===== config.mk =====
export PLATFORM = ihp-sg13g2
export DESIGN_NAME = hazard_ctrl
export DESIGN_NICKNAME = d
export VERILOG_FILES = /design/src/rtl/pipe_ctrl_pkg.sv /design/src/rtl/sat_counter.sv /design/src/rtl/hazard_ctrl.sv
export SDC_FILE = /design/constraint.sdc
export NUM_CORES = 1
export LEC_CHECK = 0
export ABC_AREA = 1
export BUFFER_PORTS_ARGS = -buffer_cell sg13g2_buf_2
export CORE_UTILIZATION = 50
export DETAILED_ROUTE_END_ITERATION = 7
export GPL_TIMING_DRIVEN = 0
export PLACE_DENSITY = 0.79
export SLEW_MARGIN = 20
export SYNTH_ARGS = -nofsm -noshare
export SYNTH_HDL_FRONTEND = slang
export SYNTH_SLANG_ARGS = --single-unit

===== constraint.sdc =====
create_clock -name clk -period 2.2 [get_ports clk]
set_input_delay 0.11 -clock clk [delete_from_list [all_inputs] [get_ports clk]]
set_output_delay 0.11 -clock clk [all_outputs]
set_load 0.05 [all_outputs]

===== src/rtl/pipe_ctrl_pkg.sv =====
// Shared types and constants for the pipeline sequencing controllers.
package pipe_ctrl_pkg;

  typedef enum logic [0:0] {
    RUN     = 1'b0,
    MD_BUSY = 1'b1
  } state_e;

  localparam int         MD_LATENCY_DEF = 4;
  localparam logic [4:0] REG_ZERO       = 5'd0;

endpackage


===== src/rtl/sat_counter.sv =====
// Saturating up-counter; shared by the pipeline performance counters.
module sat_counter #(
  parameter int CNT_W = 16
) (
  input  logic             clk,
  input  logic             rst_n,
  input  logic             inc,
  output logic [CNT_W-1:0] count
);

  logic [CNT_W-1:0] count_q, count_d;

  always_comb begin
    count_d = count_q;
    if (inc && (count_q != {CNT_W{1'b1}}))
      count_d = count_q + 1'b1;
  end

  always_ff @(posedge clk or negedge rst_n) begin
    if (!rst_n) count_q <= '0;
    else        count_q <= count_d;
  end

  assign count = count_q;

endmodule


===== src/rtl/hazard_ctrl.sv =====
// Pipeline hazard controller: load-use stall, MUL/DIV EX occupancy, branch flush.
//   state   | meaning
//   RUN     | normal issue; branch/muldiv/load-use resolved combinationally
//   MD_BUSY | MUL/DIV holding EX; md_cnt counts remaining stall cycles
module hazard_ctrl
  import pipe_ctrl_pkg::*;
#(
  parameter int MD_LATENCY = MD_LATENCY_DEF,
  parameter int CNT_W      = 16
) (
  input  logic             clk,
  input  logic             rst_n,
  input  logic [4:0]       IF_ID_Rs,
  input  logic [4:0]       IF_ID_Rt,
  input  logic             IF_ID_UsesRt,
  input  logic [4:0]       ID_EX_Rt,
  input  logic             ID_EX_MemRead,
  input  logic             ID_EX_MulDiv,
  input  logic             BranchTaken,
  output logic             PCWrite,
  output logic             IF_ID_Write,
  output logic             IF_ID_Flush,
  output logic             ID_EX_Write,
  output logic             ID_EX_Flush,
  output logic             EX_MEM_Flush,
  output logic             md_busy,
  output logic             md_done,
  output logic [CNT_W-1:0] stall_count
);

  localparam int MD_W = $clog2(MD_LATENCY);
  localparam logic [MD_W-1:0] MD_LOAD = MD_W'(MD_LATENCY - 2);

  state_e          state_q, state_d;
  logic [MD_W-1:0] md_cnt_q, md_cnt_d;
  logic            load_use;

  assign load_use = ID_EX_MemRead && (ID_EX_Rt != REG_ZERO) &&
                    ((ID_EX_Rt == IF_ID_Rs) || (IF_ID_UsesRt && (ID_EX_Rt == IF_ID_Rt)));

  always_comb begin
    state_d      = state_q;
    md_cnt_d     = md_cnt_q;
    PCWrite      = 1'b1;
    IF_ID_Write  = 1'b1;
    IF_ID_Flush  = 1'b0;
    ID_EX_Write  = 1'b1;
    ID_EX_Flush  = 1'b0;
    EX_MEM_Flush = 1'b0;
    md_busy      = 1'b0;
    md_done      = 1'b0;
    unique case (state_q)
      RUN: begin
        if (BranchTaken) begin
          IF_ID_Flush = 1'b1;
          ID_EX_Flush = 1'b1;
        end else if (ID_EX_MulDiv) begin
          md_busy      = 1'b1;
          PCWrite      = 1'b0;
          IF_ID_Write  = 1'b0;
          ID_EX_Write  = 1'b0;
          EX_MEM_Flush = 1'b1;
          md_cnt_d     = MD_LOAD;
          state_d      = MD_BUSY;
        end else if (load_use) begin
          PCWrite     = 1'b0;
          IF_ID_Write = 1'b0;
          ID_EX_Flush = 1'b1;
        end
      end
      MD_BUSY: begin
        // BranchTaken and ID_EX_MulDiv are deliberately ignored while EX is held
        md_busy = 1'b1;
        if (md_cnt_q != '0) begin
          PCWrite      = 1'b0;
          IF_ID_Write  = 1'b0;
          ID_EX_Write  = 1'b0;
          EX_MEM_Flush = 1'b1;
          md_cnt_d     = md_cnt_q - 1'b1;
        end else begin
          md_done = 1'b1;
          state_d = RUN;
        end
      end
      default: state_d = RUN;
    endcase
  end

  always_ff @(posedge clk or negedge rst_n) begin
    if (!rst_n) begin
      state_q  <= RUN;
      md_cnt_q <= '0;
    end else begin
      state_q  <= state_d;
      md_cnt_q <= md_cnt_d;
    end
  end

  sat_counter #(.CNT_W(CNT_W)) u_stall_cnt (
    .clk   (clk),
    .rst_n (rst_n),
    .inc   (~PCWrite),
    .count (stall_count)
  );

endmodule


Yosys cells after proc, flatten, opt, wreduce, memory -nomap -nowiden:

Cells that the tools add are included.

* reduce and logical (&&, ||, !) cells: 8
* shift-type cells: 0
* add/subtract/negate cells: 2
* multipliers: 0
* eq/ne operators: 6
* multiplexer cells: 24
* $lt $le $gt $ge: 0
* divide/modulo/power cells: 0
* bitwise logic cells: 2

Operators with widths (number)
* adder 16 x 1 -> 16 bit (second input constant): 1
* 2-to-1 mux 1 bit: 16
* != test 16 bit (second input constant): 1
* == test 5 bit: 2
* case mux 1 bit (2 select lines): 4
* 2-to-1 mux 2 bit: 3
* nonzero test 5 bit: 1
* logical AND 1 bit: 4
* != test 2 bit (second input constant): 2
* case mux 2 bit (2 select lines): 1
* AND reduction 3 bit: 1
* != test 2 x 1 -> 1 bit (second input constant): 1
* inverter 1 bit: 2
* nonzero test 2 bit: 1
* subtractor 2 x 1 -> 2 bit (second input constant): 1
* logical OR 1 bit: 1

* bits in read-only memories: 0
* output and inout port bits: 24
* memories kept: 0
* latch bits: 0
* RAM bits: 0
* logic and storage cells: 45
* bits in registers: 19

Depth between registers and ports, before layout:

Gate-level depths: netlist of the first run.

* depth in word-level cells: 10
* mapped depth: 13
* gate-level depth less buffers: 12

Hierarchy:

From an unflattened synthesis of the first run, not the netlist that was laid out.

* cell total of the unflattened synthesis: 169
* area, all modules: 2315.2 um^2

By module, submodules not included
* sat_counter: times used 1, cells each 107, area each 1627.5 um^2
* hazard_ctrl: times used 1, cells each 62, area each 687.7 um^2

Worst setup path before layout of the first run:

Ideal clock, no wire load.

* path kind: register to register
* from: register u_stall_cnt.count_q[0] (netlist: u_stall_cnt.count[0])
* to: register u_stall_cnt.count_q[9] (netlist: u_stall_cnt.count[9])
* arrival time: 1.657 ns
* required time: 2.082 ns
* cell stages (with the launch flop): 13
* slack: 0.424 ns
* clock period less this slack: 1.776 ns
* library setup time: 0.118 ns
* path buffers: 2
* cells stage by stage: dfrbpq_1 > nand2_2 > nor3_2 > nand4_1 > nor3_2 > nand3_1 > nor3_2 > nand3_1 > buf_4 > nand2_2 > buf_8 > nand2_1 > nand2_1

* cells in the longest elaborated chain, start to end: 2
* elaborated cells on any way between the ends: 3

Ends and longest elaborated chain
* from (decl): line sat_counter.sv:11 `logic [CNT_W-1:0] count_q, count_d;`
* from (signal assigned): line sat_counter.sv:21 `else count_q <= count_d;`
* parallel branches: the longest is 2 deep, another holds adder 16 x 1 -> 16 bit

Parallel ways; which one is timed is not known.
A chain may end at the register's enable or synchronous reset.

Worst setup path in the final report of the first run:

* from: register u_stall_cnt.count_q[0] (netlist: u_stall_cnt.count[0])
* to: register u_stall_cnt.count_q[10] (netlist: u_stall_cnt.count[10])

Same word-level chain as after synthesis.

==> out/summary.txt, run 1 <==
FLOORPLANNING
--------------------------------------------------------------------------------------------------------
Number of tap cells inserted ..............................................................            0
DIE WIDTH .................................................................................     100.7 um
Area enclosed by the die boundary .........................................................    10140 um2
Number of cell rows .......................................................................           17
Initial core utilization ..................................................................       0.5143
Die outline height ........................................................................     100.7 um
Ports placed on the boundary ..............................................................           45
Core footprint ............................................................................     4195 um2

DRT
--------------------------------------------------------------------------------------------------------
Total wire length .........................................................................      5038 um
DR vias ...................................................................................         1227
Metal2 WL .................................................................................      2819 um
DRC errors left ...........................................................................            0
Routed WL per cell ........................................................................     21.62 um
Amount of wire on Metal3 after detailed routing ...........................................      1873 um
Wire length on Metal4 .....................................................................       344 um
Number of violations reported at the end of detailed-routing iteration 0 ..................           98
Antenna-violating nets left ...............................................................            0
DR pass1 iterations .......................................................................            4
Vias per cell .............................................................................        5.266

OUTCOME
--------------------------------------------------------------------------------------------------------
Run status ................................................................................ complete, no violations

SYNTHESIS
--------------------------------------------------------------------------------------------------------
Number of synthesized register bits .......................................................           19
Synth Warn # ..............................................................................            1
Most instantiated flip-flop cell in the synthesis netlist ................................. sg13g2_dfrbpq_1
Cell taking the most area after synthesis ................................................. sg13g2_dfrbpq_1
Gate count of the mapped netlist ..........................................................          157
Largest cells by area after synthesis ..................................................... sg13g2_dfrbpq_1, sg13g2_nand2_1, sg13g2_nand3_1, sg13g2_nor2_1, sg13g2_xnor2_1
Distinct cells, synth .....................................................................           20
Share of the yosys chip area belonging to registers .......................................       0.4315
Mapped Avg Cell Area ......................................................................    13.74 um2
Share of the synthesized area in the top cell type ........................................       0.4315
Net count of the mapped netlist ...........................................................          178
Post-Synthesis Cell Area ..................................................................     2157 um2

GLOBAL ROUTE
--------------------------------------------------------------------------------------------------------
Grt total ovfl ............................................................................            0
First-pass GRT wire length ................................................................      7610 um
Vias in the first global route ............................................................         1187
Total global-route track usage ............................................................      0.07190
Number of antenna violations at the first check in global routing .........................            0
Maximum number of pins on one net before global-route repair ..............................            9

CTS
--------------------------------------------------------------------------------------------------------
Post-CTS setup buffer count ...............................................................            0
CTS sink cnt ..............................................................................           19
Level count of the clock H-tree ...........................................................            2
Cts-stage hold buffer count ...............................................................            0
Number of gates resized after cts .........................................................            0
Root buffer cell .......................................................................... sg13g2_buf_2
Clk buf depth .............................................................................            2
TritonCTS Buffers .........................................................................            5
Clock tree from TritonCTS .................................................................         done
Insertion delay of the later-clocked pin in the worst-skew pair ...........................      0.19 ns
Post-CTS clock slew at the launch and capture registers of the worst setup and hold paths .      0.06 ns

PWR
--------------------------------------------------------------------------------------------------------
Sum of internal, switching and leakage power ..............................................     1.266 mW
Combinational group share of total power ..................................................        0.429
Sequential group share of total power .....................................................        0.476
Leakage ...................................................................................     102.7 nW
Worst-case vdd ir drop ....................................................................   0.003750 V
Pwr Density ............................................................................... 452.4 nW/um2
Internal power contribution ...............................................................    0.7770 mW
Sw frac ...................................................................................       0.3861
Switching pwr .............................................................................    0.4887 mW
Clk network pwr share .....................................................................        0.095

JOB
--------------------------------------------------------------------------------------------------------
Max-cap violations ........................................................................            0

WORST SETUP PATH
--------------------------------------------------------------------------------------------------------
Worst endpoint required time ..............................................................      2.28 ns
Critical path capture point type ..........................................................    flip-flop
Kind of critical path .....................................................................   reg -> reg
Category of the worst setup path launch point .............................................    flip-flop
Highest net fanout along the worst path ...................................................            5
Data arrival time of the critical path ....................................................      2.14 ns

FINAL LAYOUT
--------------------------------------------------------------------------------------------------------
Most common library cell in the layout ignoring fill and taps ............................. sg13g2_buf_2
Final net count ...........................................................................          255
Share of post-route cells with drive strength above 1 .....................................       0.2575
Count of non-filler cells in the finished layout ..........................................          233
Area growth, synth to finish ..............................................................       29.69%
Register Area .............................................................................    930.8 um2
FILL cells ................................................................................          218
Area of the multi-input gates .............................................................     1054 um2
Count of antenna diodes in the layout .....................................................            0
Most frequent cells in the layout ......................................................... sg13g2_buf_2, sg13g2_nand2_1, sg13g2_buf_1

STA
--------------------------------------------------------------------------------------------------------
Transition at the pin with the smallest max-transition slack ..............................    0.2399 ns
Final period demand of the worst path .....................................................     2.061 ns
Number of pins with negative max-slew slack in the final report ...........................            0
Setup violation total in the final timing report ..........................................            0
Hold violation count in the final report ..................................................            0
Period utilisation layout .................................................................       0.9369
Max-fanout violation count ................................................................            0
F_max .....................................................................................   0.4851 GHz
Relative max-transition margin ............................................................       0.9043
Post-route clock skew .....................................................................  0.005204 ns

PLACED DESIGN
--------------------------------------------------------------------------------------------------------
Final HPWL from detailed placement ........................................................      3993 um
Routability congestion estimate from global placement .....................................       0.5505
Number of cells after detailed placement ..................................................          207
I/O Buffers ...............................................................................           44

WORST HOLD PATH
--------------------------------------------------------------------------------------------------------
Worst hold path class .....................................................................  in -> async

[state kept, by name (all words and copies together), names as in the netlist]
name / flops
u_stall_cnt.count: 16
md_cnt_q: 2
state_q: 1
[through the flow]
stage                     area [um2]  TNS (ns)  setup slack [ns]  hold WS [ns]    util
final                           2798         0            0.1387        0.2189  0.6670
after global routing            2798   -0.1141          -0.03488        0.2066  0.6670
after CTS                       2651         0           0.09269        0.2098  0.6319
after detailed placement        2600         0            0.1182        0.2928  0.6198
after global placement          2556         0            0.4038        0.2802  0.6094
after floorplan                 2157         0            0.4241        0.2070       -
[critical path, cell delays in order (launching register included)]
cell and delay [ns]:
sg13g2_dfrbpq_1 0.24, sg13g2_nand2_2 0.10, sg13g2_nor3_2 0.16, sg13g2_nand4_1 0.13, sg13g2_buf_2 0.11, sg13g2_nor3_2 0.14
sg13g2_nand3_1 0.19, sg13g2_buf_1 0.11, sg13g2_buf_1 0.07, sg13g2_buf_1 0.06, sg13g2_buf_1 0.06, sg13g2_buf_1 0.06
sg13g2_buf_1 0.06, sg13g2_buf_1 0.07, sg13g2_buf_1 0.08, sg13g2_buf_1 0.07, sg13g2_buf_1 0.06, sg13g2_nor2b_1 0.07
sg13g2_nand3_1 0.04, sg13g2_nand2_1 0.05
[per-layer routing]
metal	vias to the layer above	part of all wire	track usage
Metal1	661	-	-
Metal4	0	0.068	0.005481
Metal2	525	0.56	0.1953
Metal3	41	0.37	0.09985
Metal5	-	0	0
[final cells by class]
cell class / count / share of cell area
clock buffers: 5 / 0.01621
multi-input cells: 114 / 0.3768
plain buffers: 5 / 0.02399
inverters: 19 / 0.03761
repair buffers: 70 / 0.2108
flip-flops and latches: 19 / 0.3327
clock inverters: 1 / 0.001946
[kinds of logic (layout without fill, tap and decap cells)]
kind of cell	Yosys count	in the layout	share of synthesized area
AND/OR/NAND/NOR	88	88	0.3415
AO/OA/AOI/OAI	11	11	0.04626
buffers and inverters	24	100	0.07990
XOR/XNOR	15	15	0.1009
flip-flops	19	19	0.4315
[power by group through the flow]
stage / Sequential, mW / Combinational (mW) / Clock [mW]
after floorplan: 0.667 / 0.319 / 0
after global placement: 0.606 / 0.515 / 0
after detailed placement: 0.609 / 0.543 / 0
after CTS: 0.603 / 0.543 / 0.123
after global routing: 0.609 / 0.586 / 0.136
final: 0.602 / 0.543 / 0.120
[final timing paths]
check	from	endpoint	slack [ns]	cells past startpoint
setup / recovery	u_stall_cnt.count[0]	u_stall_cnt.count[10]	0.14	19
hold / removal	rst_n	u_stall_cnt.count[7]	0.22	2
setup reg to reg	u_stall_cnt.count[0]	u_stall_cnt.count[10]	0.14	19
hold reg to reg	u_stall_cnt.count[8]	u_stall_cnt.count[8]	0.31	2
max in group asynchronous	rst_n	md_cnt_q[0]	1.67	3
min in group clk	ID_EX_MulDiv	md_cnt_q[1]	0.30	5
[synth_stat cells, types with 4 or more instances]
master / number
sg13g2_nand2_1: 38
sg13g2_o21ai_1: 6
sg13g2_xnor2_1: 8
sg13g2_xor2_1: 7
sg13g2_nand3_1: 17
sg13g2_nor2b_1: 4
sg13g2_nor2_1: 17
sg13g2_inv_1: 18
sg13g2_dfrbpq_1: 19
sg13g2_a21oi_1: 5
Power figures use the tool's default switching activity.
==> run 2, diff against run 1 <==
==> constraint.sdc (replaced) <==
create_clock -name clk -period 2.2 [get_ports clk]
set_input_delay 0.44 -clock clk [delete_from_list [all_inputs] [get_ports clk]]
set_output_delay 0.44 -clock clk [all_outputs]
set_load 0.05 [all_outputs]
==> run 2 against run 1 <==
Sequential share of layout area grew 1.4 points. Critical endpoint unchanged. First-iteration DRC count shrank 34%. Core utilization shrank 2.7 points. Die area is the same. Worst setup slack gained 0.083 ns. Largest power group unchanged. Clock-buffer cell count is the same. Clock power is essentially flat.
==> out/summary.txt, run 2 (same netlist as run 1, synthesis figures left out) <==
STA
--------------------------------------------------------------------------------------------------------
F_max .....................................................................................   0.5054 GHz
RSZ-0062 raised after global routing ......................................................           no
Relative max-transition margin ............................................................       0.9007
Period utilisation layout .................................................................       0.8994
Max-fanout violation count ................................................................            0
Setup violation total in the final timing report ..........................................            0
Number of pins with negative max-slew slack in the final report ...........................            0
Final period demand of the worst path .....................................................     1.979 ns
Final setup TNS ...........................................................................         0 ns
Transition at the pin with the smallest max-transition slack ..............................    0.2490 ns
Post-route clock skew .....................................................................  0.005916 ns
Hold Slack ................................................................................    0.3092 ns
Hold violation count in the final report ..................................................            0

DRT
--------------------------------------------------------------------------------------------------------
Number of violations reported at the end of detailed-routing iteration 0 ..................           65
DR vias ...................................................................................         1124
Vias per cell .............................................................................        5.204
Routed WL per cell ........................................................................     21.35 um
Antenna-violating nets left ...............................................................            0
DR pass1 iterations .......................................................................            4
Total wire length .........................................................................      4611 um
DRC errors left ...........................................................................            0

GLOBAL ROUTE
--------------------------------------------------------------------------------------------------------
Number of antenna violations at the first check in global routing .........................            0
Grt total ovfl ............................................................................            0
Maximum number of pins on one net before global-route repair ..............................            9
Total global-route track usage ............................................................      0.06782
Vias in the first global route ............................................................         1175
First-pass GRT wire length ................................................................      7394 um

FINAL LAYOUT
--------------------------------------------------------------------------------------------------------
Area growth, synth to finish ..............................................................       24.47%
Final net count ...........................................................................          238
Most common library cell in the layout ignoring fill and taps ............................. sg13g2_buf_2
Count of antenna diodes in the layout .....................................................            0
Flip-flop count of the largest register, all copies and words added .......................           16
Design Area, Final ........................................................................     2685 um2
Most frequent cells in the layout ......................................................... sg13g2_buf_2, sg13g2_nand2_1, sg13g2_inv_1, sg13g2_dfrbpq_1, sg13g2_nand3_1
Share of post-route cells with drive strength above 1 .....................................       0.2870

PLACED DESIGN
--------------------------------------------------------------------------------------------------------
Cell area after placement .................................................................     2604 um2
I/O Buffers ...............................................................................           44
Final HPWL from detailed placement ........................................................      3833 um
Routability congestion estimate from global placement .....................................       0.5546

PWR
--------------------------------------------------------------------------------------------------------
Leakage ...................................................................................     107.9 nW
Combinational group share of total power ..................................................        0.426
Pwr Density ............................................................................... 468.3 nW/um2
Clk network pwr share .....................................................................        0.096
Sum of internal, switching and leakage power ..............................................     1.258 mW
Sw frac ...................................................................................       0.3821
Worst-case vdd ir drop ....................................................................   0.004121 V
Sequential group share of total power .....................................................        0.478
Internal power contribution ...............................................................    0.7769 mW
Switching pwr .............................................................................    0.4805 mW

WORST SETUP PATH
--------------------------------------------------------------------------------------------------------
Cells traversed along the worst timing path ............................................... nand2_2, nor3_2, nand4_1, buf_2, nor3_2, nand3_1, buf_4, nor3_2, nand3_1, buf_4, nand2_2, buf_8, buf_1, nand2_1, nand2_1
Category of the worst setup path launch point .............................................    flip-flop
Kind of critical path .....................................................................   reg -> reg
Kind of cell adding the most delay to the critical path ................................... simple AND/OR/NAND/NOR gates
Most frequent cell on the critical path ................................................... sg13g2_nor3_2
Data arrival time of the critical path ....................................................      2.04 ns
Critical path capture point type ..........................................................    flip-flop
Buf/Inv on CP .............................................................................            5
Worst endpoint required time ..............................................................      2.26 ns
CP max stage delay ........................................................................      0.25 ns
Critical-path cell with the highest stage delay ........................................... sg13g2_dfrbpq_1
Highest net fanout along the worst path ...................................................            8

FLOORPLANNING
--------------------------------------------------------------------------------------------------------
Ports placed on the boundary ..............................................................           45
Area enclosed by the die boundary .........................................................    10140 um2
Core footprint ............................................................................     4195 um2
Number of tap cells inserted ..............................................................            0
DIE WIDTH .................................................................................     100.7 um
Number of cell rows .......................................................................           17
Initial core utilization ..................................................................       0.5143
Die outline height ........................................................................     100.7 um

CTS
--------------------------------------------------------------------------------------------------------
Cts-stage hold buffer count ...............................................................            0
Root buffer cell .......................................................................... sg13g2_buf_2
Insertion delay of the later-clocked pin in the worst-skew pair ...........................      0.18 ns
Clk buf depth .............................................................................            2
Level count of the clock H-tree ...........................................................            2
TritonCTS Buffers .........................................................................            5
Post-CTS clock slew at the launch and capture registers of the worst setup and hold paths .      0.06 ns
CTS sink cnt ..............................................................................           19
Clock tree from TritonCTS .................................................................         done

OUTCOME
--------------------------------------------------------------------------------------------------------
Run status ................................................................................ complete, no violations

WORST HOLD PATH
--------------------------------------------------------------------------------------------------------
Worst hold path class .....................................................................   reg -> reg

JOB
--------------------------------------------------------------------------------------------------------
Max-cap violations ........................................................................            0

run 2: cell count changes in the layout (fill, tap and decap cells not counted), sizes merged:
cell and delta:
buf -17
run 2: what timing repair did:
action / 4_1_cts / 5_1_grt
setup buffers: 0 / 3
endpoints found under the setup margin: 0 / 9
gates resized for setup: 0 / 0
run 2: worst reg2reg max path, delay by kind of cell, from the launching register on:
family,cells,stage delay [ns]
buffers and inverters,5,0.57
DFF,1,0.25
and+or+nand+nor,10,1.03
run 2: final timing paths:
check / slack, ns / from / to / depth (start not counted)
max reg2reg: 0.22 / u_stall_cnt.count[0] / u_stall_cnt.count[10] / 15
max: 0.22 / u_stall_cnt.count[0] / u_stall_cnt.count[10] / 15
min reg2reg: 0.31 / u_stall_cnt.count[3] / u_stall_cnt.count[3] / 2
max in group asynchronous: 1.32 / rst_n / u_stall_cnt.count[5] / 3
min in group asynchronous: 0.56 / rst_n / u_stall_cnt.count[7] / 2
min: 0.31 / u_stall_cnt.count[3] / u_stall_cnt.count[3] / 2
run 2: routing by layer:
metal,share of wire,global-route usage,vias up,routed length [um]
Metal5,0,0,-,0
Metal4,0.016,0,0,74
Metal3,0.40,0.1002,16,1824
Metal2,0.59,0.1814,477,2712
Metal1,-,-,631,-
run 2: power by group through the flow:
stage	Combinational, mW	Sequential, mW	Clock (mW)
6_report	0.536	0.602	0.120
3_3_place_gp	0.517	0.606	0
3_5_place_dp	0.541	0.610	0
5_1_grt	0.578	0.609	0.135
2_1_floorplan	0.320	0.667	0
4_1_cts	0.541	0.603	0.125
run 2: through the flow:
stage / util / instances / setup slack, ns
global route: 0.6401 / 216 / 0.01553
global placement: 0.6103 / 201 / 0.3449
CTS: 0.6328 / 213 / 0.1069
detailed placement: 0.6207 / 207 / 0.1291
floorplan: - / 157 / 0.07363
finish: 0.6401 / 216 / 0.2214
run 2: final cells by class:
cell class	count	area [um2]
sequential	19	930.8
inverter	19	105.2
fill	222	1510
clock inverter	1	5.443
clock buffer	5	45.36
timing repair buffer	53	473.6
buffer	5	67.13
multi-input combinational	114	1058
==> run 3, diff against run 2 <==
--- a/config.mk
+++ b/config.mk
@@ -10,7 +10,8 @@
 export CORE_UTILIZATION = 50
 export DETAILED_ROUTE_END_ITERATION = 7
 export GPL_TIMING_DRIVEN = 0
-export PLACE_DENSITY = 0.79
+export PLACE_DENSITY_LB_ADDON = 0.2
+export REMOVE_ABC_BUFFERS = 1
 export SLEW_MARGIN = 20
 export SYNTH_ARGS = -nofsm -noshare
 export SYNTH_HDL_FRONTEND = slang
==> constraint.sdc (replaced) <==
create_clock -name clk -period 2.2 [get_ports clk]
set_input_delay 0.44 -clock clk [delete_from_list [all_inputs] [get_ports clk]]
set_output_delay 0.44 -clock clk [all_outputs]
set_load 0.02 [all_outputs]
==> run 3 against run 2 <==
Final area fell by 0.95%. Largest power group unchanged. Flip-flop and latch count did not move. Final cell count rose by 0.93%. Power fell by 10%. Non-clock buffer count rose by 2. Clock power barely moved. Sequential share of layout area rose by 0.33 points. Clock-buffer cell count did not move. Critical path depth fell by 2. Wire length fell by 0.35%. First-iteration DRC count rose by 4.6%. Register-to-register slack got worse by 0.05 ns.
==> out/summary.txt, run 3 (same netlist as run 1, synthesis figures left out) <==
FINAL LAYOUT
--------------------------------------------------------------------------------------------------------
Area growth, synth to finish ..............................................................       23.30%
Final net count ...........................................................................          240
Share of post-route cells with drive strength above 1 .....................................       0.2661
Count of antenna diodes in the layout .....................................................            0
Most frequent cells in the layout ......................................................... sg13g2_buf_2, sg13g2_nand2_1, sg13g2_inv_1, sg13g2_dfrbpq_1
Flip-flop count of the largest register, all copies and words added .......................           16
Design Area, Final ........................................................................     2660 um2
FILL cells ................................................................................          223
Most common library cell in the layout ignoring fill and taps ............................. sg13g2_buf_2

STA
--------------------------------------------------------------------------------------------------------
Period utilisation layout .................................................................       0.9232
Transition at the pin with the smallest max-transition slack ..............................    0.2393 ns
F_max .....................................................................................   0.4923 GHz
Post-route clock skew .....................................................................  0.006789 ns
Max-fanout violation count ................................................................            0
Post-route setup slack ....................................................................    0.1689 ns
Final setup TNS ...........................................................................         0 ns
Hold violation count in the final report ..................................................            0
RSZ-0062 raised after global routing ......................................................           no
Relative max-transition margin ............................................................       0.9046
Number of pins with negative max-slew slack in the final report ...........................            0
Setup violation total in the final timing report ..........................................            0
Final period demand of the worst path .....................................................     2.031 ns

WORST HOLD PATH
--------------------------------------------------------------------------------------------------------
WHS Path Cells ............................................................................            2
Worst hold path class .....................................................................   reg -> reg

DRT
--------------------------------------------------------------------------------------------------------
DR vias ...................................................................................         1190
DRC errors left ...........................................................................            0
Number of violations reported at the end of detailed-routing iteration 0 ..................           68
DR pass1 iterations .......................................................................            4
Total wire length .........................................................................      4595 um
Routed WL per cell ........................................................................     21.08 um
Antenna-violating nets left ...............................................................            0
Metal2 WL .................................................................................      2462 um
Vias per cell .............................................................................        5.459
Wire length on Metal4 .....................................................................       145 um
Amount of wire on Metal3 after detailed routing ...........................................      1988 um

PLACED DESIGN
--------------------------------------------------------------------------------------------------------
I/O Buffers ...............................................................................           44
Routability congestion estimate from global placement .....................................       0.5633
Cell area after placement .................................................................     2555 um2
Final HPWL from detailed placement ........................................................      3619 um
Minimum setup slack after placement .......................................................  -0.05366 ns

PWR
--------------------------------------------------------------------------------------------------------
Internal power contribution ...............................................................    0.7582 mW
Pwr Density ............................................................................... 423.2 nW/um2
Sum of internal, switching and leakage power ..............................................     1.126 mW
Worst-case vdd ir drop ....................................................................   0.005428 V
Clk network pwr share .....................................................................        0.109
Leakage ...................................................................................     109.0 nW
Sequential group share of total power .....................................................        0.533
Sw frac ...................................................................................       0.3264
Switching pwr .............................................................................    0.3674 mW
Combinational group share of total power ..................................................        0.358

FLOORPLANNING
--------------------------------------------------------------------------------------------------------
Initial core utilization ..................................................................       0.5143
Die outline height ........................................................................     100.7 um
Ports placed on the boundary ..............................................................           45
Number of cell rows .......................................................................           17
Number of tap cells inserted ..............................................................            0
Area enclosed by the die boundary .........................................................    10140 um2
DIE WIDTH .................................................................................     100.7 um
Core footprint ............................................................................     4195 um2

WORST SETUP PATH
--------------------------------------------------------------------------------------------------------
Critical path capture point type ..........................................................    flip-flop
R2r worst-path depth ......................................................................           13
Cells traversed along the worst timing path ............................................... nand2_2, nor3_2, nand4_1, nor3_2, nand3_1, nor3_2, nand3_1, buf_1, buf_2, nand2_2, buf_2, nand2_1, nand2_1
Critical-path cell with the highest stage delay ........................................... sg13g2_dfrbpq_1
Kind of critical path .....................................................................   reg -> reg
Data arrival time of the critical path ....................................................      2.11 ns
Category of the worst setup path launch point .............................................    flip-flop
Most frequent cell on the critical path ................................................... sg13g2_nor3_2
Worst endpoint required time ..............................................................      2.28 ns
CP max stage delay ........................................................................      0.24 ns
Highest net fanout along the worst path ...................................................            8

JOB
--------------------------------------------------------------------------------------------------------
Max-cap violations ........................................................................            0

CTS
--------------------------------------------------------------------------------------------------------
Clock tree from TritonCTS .................................................................         done
Post-CTS clock slew at the launch and capture registers of the worst setup and hold paths .      0.06 ns
Clk buf depth .............................................................................            2
TritonCTS Buffers .........................................................................            5
Cts-stage hold buffer count ...............................................................            0
Level count of the clock H-tree ...........................................................            2
CTS sink cnt ..............................................................................           19
Insertion delay of the later-clocked pin in the worst-skew pair ...........................      0.20 ns
Root buffer cell .......................................................................... sg13g2_buf_2

GLOBAL ROUTE
--------------------------------------------------------------------------------------------------------
Grt total ovfl ............................................................................            0
Total global-route track usage ............................................................      0.06750
Number of antenna violations at the first check in global routing .........................            0
Maximum number of pins on one net before global-route repair ..............................            9
First-pass GRT wire length ................................................................      7164 um
Vias in the first global route ............................................................         1147

OUTCOME
--------------------------------------------------------------------------------------------------------
Run status ................................................................................ complete, no violations

## run 3: changes by cell type in the layout (fill, tap and decap cells not counted)
cell | before | now
sg13g2_buf_1 | 9 | 14
sg13g2_buf_2 | 50 | 51
sg13g2_buf_4 | 3 | 0
sg13g2_buf_8 | 1 | 0
sg13g2_nor2_1 | 16 | 17
sg13g2_nor2_2 | 1 | 0
## run 3: repair_timing
action | in CTS | in global routing
pin swaps | 2 | 3
gates resized for setup | 0 | 2
endpoints found under the setup margin | 8 | 12
setup buffers | 2 | 5
hold endpoints to repair | 0 | 0
## run 3: final timing paths
path,start,slack (ns),to
max in group asynchronous,rst_n,1.34,u_stall_cnt.count[3]
min in group asynchronous,rst_n,0.55,u_stall_cnt.count[5]
hold / removal,u_stall_cnt.count[3],0.31,u_stall_cnt.count[3]
setup / recovery,u_stall_cnt.count[0],0.17,u_stall_cnt.count[12]
hold reg to reg,u_stall_cnt.count[3],0.31,u_stall_cnt.count[3]
setup reg to reg,u_stall_cnt.count[0],0.17,u_stall_cnt.count[12]
## run 3: cell type report
cell class / instances / area (um2) / share of cell area
Inverter: 19 / 105.2 / 0.03956
Multi-Input combinational cell: 114 / 1054 / 0.3963
Clock inverter: 1 / 5.443 / 0.002046
Timing Repair Buffer: 60 / 518.9 / 0.1951
Clock buffer: 5 / 45.36 / 0.01705
Sequential cell: 19 / 930.8 / 0.3499
## run 3: worst max-delay path: cells and delay by family (launching register included)
kind / cells / cell delay (ns)
and+or+nand+nor: 10 / 1.20
buffers and inverters: 3 / 0.45
DFF: 1 / 0.24
## run 3: power groups by stage
stage	Clock, mW	Sequential, mW	Combinational (mW)
4_1_cts	0.127	0.600	0.402
3_5_place_dp	0	0.608	0.401
2_1_floorplan	0	0.624	0.217
5_1_grt	0.140	0.607	0.445
6_report	0.123	0.600	0.403
3_3_place_gp	0	0.604	0.369
## run 3: layer usage
metal	vias to the layer above	part of all wire	global-route usage
Metal3	32	0.43	0.1010
Metal1	630	-	-
Metal4	0	0.032	0
Metal2	528	0.54	0.1789
Metal5	-	0	0
## run 3: through the flow
step | util | hold WS [ns] | std cells
5_1_grt | 0.6341 | 0.3284 | 218
3_3_place_gp | 0.5934 | 0.2796 | 196
3_5_place_dp | 0.6090 | 0.2926 | 205
4_1_cts | 0.6246 | 0.3087 | 213
6_report | 0.6341 | 0.3071 | 218
2_1_floorplan | - | 0.2686 | 152
